File: src/rtl/sm_ptr_alloc.sv
// Shared-memory pointer allocator: owns the free-slot FIFO, round-robins one writer
// grant per cycle and takes released pointers back from the FREE path.

package sm;
    localparam int unsigned SM_PTR_W = 8;

    typedef logic [SM_PTR_W-1:0] sm_ptr_t;

    typedef enum logic [1:0] {
        WR_OK           = 2'd0,
        WR_ERR_NO_SPACE = 2'd1
    } sm_code_t;

    typedef struct packed {
        sm_code_t code;
        sm_ptr_t  ptr;
    } sm_res_t;
endpackage

module sm_ptr_alloc #(
    parameter int unsigned NUM_WR = 4,
    parameter int unsigned PTR_W  = sm::SM_PTR_W
) (
    input  logic              clk_i,
    input  logic              rst_n_i,
    input  logic [NUM_WR-1:0] alloc_req_i,
    output logic [NUM_WR-1:0] alloc_ack_o,
    output sm::sm_res_t       alloc_res_o,
    input  logic              free_valid_i,
    input  logic [PTR_W-1:0]  free_ptr_i,
    output logic              free_ready_o,
    output logic              init_done_o,
    output logic [PTR_W:0]    free_cnt_o,
    output logic              free_ovf_o
);

    localparam int unsigned DEPTH = 2 ** PTR_W;
    localparam int unsigned CNT_W = PTR_W + 1;
    localparam int unsigned IDX_W = (NUM_WR > 1) ? $clog2(NUM_WR) : 1;

    typedef enum logic {
        ST_INIT = 1'b0,
        ST_RUN  = 1'b1
    } state_t;

    state_t              r_state;
    state_t              w_state_nxt;

    logic [PTR_W-1:0]    r_fifo [DEPTH];
    logic [PTR_W-1:0]    r_init_cnt;
    logic [PTR_W-1:0]    r_rd_ptr;
    logic [PTR_W-1:0]    r_wr_ptr;
    logic [CNT_W-1:0]    r_count;
    logic [IDX_W-1:0]    r_prio;
    logic [NUM_WR-1:0]   r_ack;
    sm::sm_res_t         r_res;
    logic                r_free_ready;
    logic                r_init_done;
    logic                r_ovf;

    logic                w_init_last;
    logic [NUM_WR-1:0]   w_req_m;
    logic                w_gnt_vld;
    logic [IDX_W-1:0]    w_gnt_idx;
    logic [NUM_WR-1:0]   w_grant;
    logic                w_pop;
    logic                w_push;
    logic                w_ovf_set;
    logic [CNT_W-1:0]    w_count_nxt;
    sm::sm_res_t         w_res;

    // Writer index `off` positions after `base`, wrapping at NUM_WR.
    function automatic logic [IDX_W-1:0] f_rr_idx(input logic [IDX_W-1:0] base,
                                                  input int unsigned      off);
        return IDX_W'((32'(base) + off) % NUM_WR);
    endfunction

    always_ff @(posedge clk_i or negedge rst_n_i) begin
        if (!rst_n_i) begin
            r_state <= ST_INIT;
        end else begin
            r_state <= w_state_nxt;
        end
    end

    always_comb begin
        w_state_nxt = r_state;
        w_init_last = (r_init_cnt == PTR_W'(DEPTH - 1));
        w_req_m     = alloc_req_i & ~r_ack;
        w_gnt_vld   = 1'b0;
        w_gnt_idx   = '0;
        w_grant     = '0;
        w_pop       = 1'b0;
        w_push      = 1'b0;
        w_ovf_set   = 1'b0;
        w_count_nxt = r_count;
        w_res       = '0;

        case (r_state)
            ST_INIT: begin
                if (w_init_last) begin
                    w_state_nxt = ST_RUN;
                    w_count_nxt = CNT_W'(DEPTH);
                end
            end
            ST_RUN: begin
                // The writer seeing its ack this cycle still holds req; skip it.
                for (int unsigned i = 0; i < NUM_WR; i++) begin
                    if (!w_gnt_vld && w_req_m[f_rr_idx(r_prio, i)]) begin
                        w_gnt_vld = 1'b1;
                        w_gnt_idx = f_rr_idx(r_prio, i);
                    end
                end
                if (w_gnt_vld) begin
                    w_grant = NUM_WR'(1) << w_gnt_idx;
                end
                w_pop     = w_gnt_vld && (r_count != '0);
                w_push    = free_valid_i && r_free_ready;
                w_ovf_set = free_valid_i && (r_count == CNT_W'(DEPTH));
                w_count_nxt = r_count + CNT_W'(w_push) - CNT_W'(w_pop);
                if (w_gnt_vld) begin
                    // An empty list still acks, but never bypasses a same-cycle release.
                    if (w_pop) begin
                        w_res.code = sm::WR_OK;
                        w_res.ptr  = sm::sm_ptr_t'(r_fifo[r_rd_ptr]);
                    end else begin
                        w_res.code = sm::WR_ERR_NO_SPACE;
                        w_res.ptr  = '0;
                    end
                end
            end
            default: begin
                w_state_nxt = ST_INIT;
            end
        endcase
    end

    always_ff @(posedge clk_i or negedge rst_n_i) begin
        if (!rst_n_i) begin
            r_init_cnt   <= '0;
            r_rd_ptr     <= '0;
            r_wr_ptr     <= '0;
            r_count      <= '0;
            r_prio       <= '0;
            r_ack        <= '0;
            r_res        <= '0;
            r_free_ready <= 1'b0;
            r_init_done  <= 1'b0;
            r_ovf        <= 1'b0;
        end else begin
            if (r_state == ST_INIT) begin
                r_init_cnt <= r_init_cnt + PTR_W'(1);
            end
            if (w_gnt_vld) begin
                r_prio <= f_rr_idx(w_gnt_idx, 1);
            end
            if (w_pop) begin
                r_rd_ptr <= r_rd_ptr + PTR_W'(1);
            end
            if (w_push) begin
                r_wr_ptr <= r_wr_ptr + PTR_W'(1);
            end
            if (w_ovf_set) begin
                r_ovf <= 1'b1;
            end
            r_ack        <= w_grant;
            r_res        <= w_res;
            r_count      <= w_count_nxt;
            r_free_ready <= (w_state_nxt == ST_RUN) && (w_count_nxt < CNT_W'(DEPTH));
            r_init_done  <= (w_state_nxt == ST_RUN);
        end
    end

    // Slot storage: identity fill during INIT, released pointers at the tail afterwards.
    always_ff @(posedge clk_i) begin
        if (r_state == ST_INIT) begin
            r_fifo[r_init_cnt] <= r_init_cnt;
        end else if (w_push) begin
            r_fifo[r_wr_ptr] <= free_ptr_i;
        end
    end

    assign alloc_ack_o  = r_ack;
    assign alloc_res_o  = r_res;
    assign free_ready_o = r_free_ready;
    assign init_done_o  = r_init_done;
    assign free_cnt_o   = r_count;
    assign free_ovf_o   = r_ovf;

endmodule

File: config.mk
export PLATFORM = asap7
export DESIGN_NAME = sm_ptr_alloc
export DESIGN_NICKNAME = d
export VERILOG_FILES = /design/src/rtl/sm_ptr_alloc.sv
export SDC_FILE = /design/constraint.sdc
export NUM_CORES = 2
export LEC_CHECK = 0
export ABC_CLOCK_PERIOD_IN_PS = 410
export BUFFER_PORTS_ARGS = -buffer_cell BUFx2_ASAP7_75t_R
export CAP_MARGIN = 20
export CORE_UTILIZATION = 30
export CORNER = BC
export CTS_CLUSTER_SIZE = 25
export DETAILED_ROUTE_END_ITERATION = 8
export HOLD_SLACK_MARGIN = 6.0
export PLACE_DENSITY = 0.45
export SLEW_MARGIN = 20
export SYNTH_ARGS = -nofsm -noshare
export SYNTH_HDL_FRONTEND = slang
export SYNTH_SLANG_ARGS = --single-unit
File: constraint.sdc
# times in ps, capacitances in fF
create_clock -name clk_i -period 410 [get_ports clk_i]
set_clock_uncertainty 10 [all_clocks]
set_input_delay 61.5 -clock clk_i [delete_from_list [all_inputs] [get_ports clk_i]]
set_output_delay 61.5 -clock clk_i [all_outputs]
set_load 1 [all_outputs]
==> results.toml <==
[outcome]
status = "finished with violations"
violations = "negative setup slack"

[floorplan]
die_area_um2 = 5190
die_height_um = 72.0
die_w_um = 72.0
fp-row-count = 259
ios = 41
initial_core_util_pct = 30.1
coreArea_um2 = 4890

[final_layout]
final_common_cell = "NAND2x1"
finalNetCount = 11000
syn2layout_area_growth_pct = 2.67
drive_above_1_share_pct = 37.3
final_cell_mix = "NAND2x1 (3110), OA21x2 (2101), DFFHQNx1 (2048)"
nFillCells = 21500
diodes = 0

[worst_setup_path]
reg2reg_from = "r_rd_ptr[0]"
start_kind = "flip-flop"
r2r_setup_slack_ps = -11
reg2reg_depth = 8
worstPathArrival_ps = 510
critPathRequiredTime_ps = 499
critPathKind = "reg -> reg"
crit_path_max_fanout = 60
timing.rr.end = "alloc_res_o[5]"
end_kind = "flip-flop"

[clock_network]
cts-root-buf = "BUFx16f"
htree_levels = 3
clock-sinks = 2099
clk_latency_ps = 108
cts_made_buffers = 120
clockBufferDepth = 4
cts_tree = "done"
clk_pin_slew_ps = 14

[placement]
dpl_worst_slack_ps = 21.4
gp_congestion = 0.577
portBuffers = 39
dp_hpwl_mm = 27.9

[route]
wl_m3_mm = 20.8
detail_route.wl_per_cell_um = 3.65
antenna_left = 0
route.m4.wl_mm = 3.10
routed_wl_mm = 43.2
drt_iter0_drc = 1922
drt-vias-per-instance = 8.55
drc = 0
m2Wirelength_mm = 18.6
routed-via-count = 101000
drt-pass1-iter-count = 5

[min_path]
min_to = "r_fifo[39][0]"
hold_class = "in -> reg"
hold_start = "free_ptr_i[0]"
whs_path_depth = 5

[power]
power.density_nw_per_um2 = 10200
p_leak_uw = 1.17
vdd_ir_drop_max_uv = 6990

[logic_synthesis]
syn_area_um2 = 1470
synth_top_cell_area_share_pct = 40.6
synth_top_area_cell = "DFFHQNx1"
synth.distinct_cells = 53
synth_cells = 11500
yosys_warnings = 1
postSynthAreaPerCell_um2 = 0.128
ys.flop_type = "DFFHQNx1"
asyncSetResetFlopFracSynth_pct = 2.43
ys_ff_latch = 2099
synth_area_leaders = "DFFHQNx1 (41%), NAND2x1 (18%), OA21x2 (15%), OA211x2 (7.0%), BUFx2 (3.0%)"
ys_seq_area_share_pct = 41.9

[timing]
worst_slew_pin_slew_ps = 258
finalMaxSlewViolations = 0
fin_ws_ps = -11.5
max_freq_mhz = 2370
final-hold-violation-count = 0
rsz0062_at_grt = "false"
fin_setup_tns_ps = -11.5
setup_violations = 1
period_share_pct = 103
period_needed_ps = 421
slew_headroom_pct = 19.3

[job]
maxCapViolations = 0

[global_routing]
track_usage_pct = 9.52
grt_pass1_vias = 84500
grt-ovfl-total = 0
grt_max_degree = 117
grt_pass1_wl_mm = 59.3
## flip-flops by register name, summed over array words and instances, names as in the netlist
register      count
r_fifo         2048
alloc_res_o       9
free_cnt_o        9
r_init_cnt        8
r_rd_ptr          8
r_wr_ptr          8
alloc_ack_o       4
r_prio            2
free_ovf_o        1
free_ready_o      1
init_done_o       1
## synth_stat cells, types with 12 or more instances
cell type and instances:
AND2x2 42, AND3x1 46, AO21x1 252, AO221x1 12, AO32x1 24, AO33x2 65
BUFx2 610, BUFx3 373, BUFx4f 79, BUFx6f 80, DFFASRHQNx1 51, DFFHQNx1 2048
INVx1 935, NAND2x1 3110, NAND2x2 25, NOR2x1 54, OA211x2 885, OA21x2 2101
OA33x2 33, OAI21x1 17, OR2x2 215, OR2x4 43, OR3x1 125, OR4x1 92
OR5x1 70, XNOR2x2 15
## cell type report
| type | instances | area, um2 | area share, % |
|---|---|---|---|
| flip-flops and latches | 2099 | 617 | 40.8 |
| tie cells | 52 | 2.27 | 0.151 |
| well taps | 779 | 22.7 | 1.50 |
| multi-input cells | 7307 | 715 | 47.4 |
| clock buffers | 185 | 63.9 | 4.23 |
| repair buffers | 433 | 44.2 | 2.93 |
| inverters | 940 | 41.5 | 2.75 |
| clock inverters | 36 | 4.08 | 0.270 |
## critical path: stages, from the launching register on
cell	delay (ps)
DFFASRHQNx1	70
INVx11	30
BUFx6f	35
OA211x2	82
OA33x2	28
AO21x1	17
AND3x1	13
OR3x1	22
AO32x1	24
## where the power goes
part,internal (uW),switching [uW],leakage (uW)
Sequential,7620,3.04,0.273
Combinational,15.3,18.8,0.825
Clock,4700,3030,0.0679
Total,12300,3050,1.17
## repair_timing
item	CTS	global route
resized for setup	0	1
hold buffers	48	0
setup buffers	0	2
hold endpoints to repair	100	0
setup endpoints to repair	0	4
## per-stage QoR
stage | utilization [%] | power [uW] | hold slack (ps) | cell area, um2 | std cells
final | 30.9 | 15400 | 26.7 | 1510 | 11800
after global routing | 30.9 | 15700 | 17.2 | 1510 | 11800
after detailed placement | 29.4 | 7920 | 34.0 | 1440 | 11600
after global placement | 29.4 | 7920 | 33.8 | 1440 | 11600
after floorplan | - | 7910 | 32.8 | 1470 | 11500
after CTS | 30.9 | 15500 | 6.15 | 1510 | 11800
## worst max-delay path by stage
stage                             start              to  slack (ps)  cells past startpoint
after floorplan           free_cnt_o[1]    free_ready_o          72                     14
after global placement      r_rd_ptr[1]  alloc_res_o[0]          17                      8
after detailed placement    r_rd_ptr[1]  alloc_res_o[0]          21                      8
after CTS                   r_rd_ptr[1]  alloc_res_o[7]          10                      9
after global routing        r_rd_ptr[0]  alloc_res_o[3]           2                     10
final                       r_rd_ptr[0]  alloc_res_o[5]         -11                      8
## cells by family (layout without fill, tap and decap cells)
group / after synthesis / in the layout / share of synthesized area (%)
AO/OA/AOI/OAI: 3433 / 3433 / 25.0
adder cells (fa/ha/maj): 1 / 1 / 0.0139
other: 2 / 52 / 0.00595
XOR/XNOR: 25 / 25 / 0.273
AND/OR/NAND/NOR: 3848 / 3848 / 23.4
buffers and inverters: 2083 / 1594 / 9.48
flip-flops: 2099 / 2099 / 41.9
## layer usage
metal / track usage [%] / share of wire, % / up-vias
M1: - / - / 36700
M2: 23.6 / 43 / 59300
M3: 19.6 / 48 / 4830
M5: 0.965 / 1.4 / 2
M6: 0 / 0 / 0
M7: 0 / 0 / -
M4: 2.01 / 7.2 / 342
No activity file was read; power rests on OpenSTA's default activity.
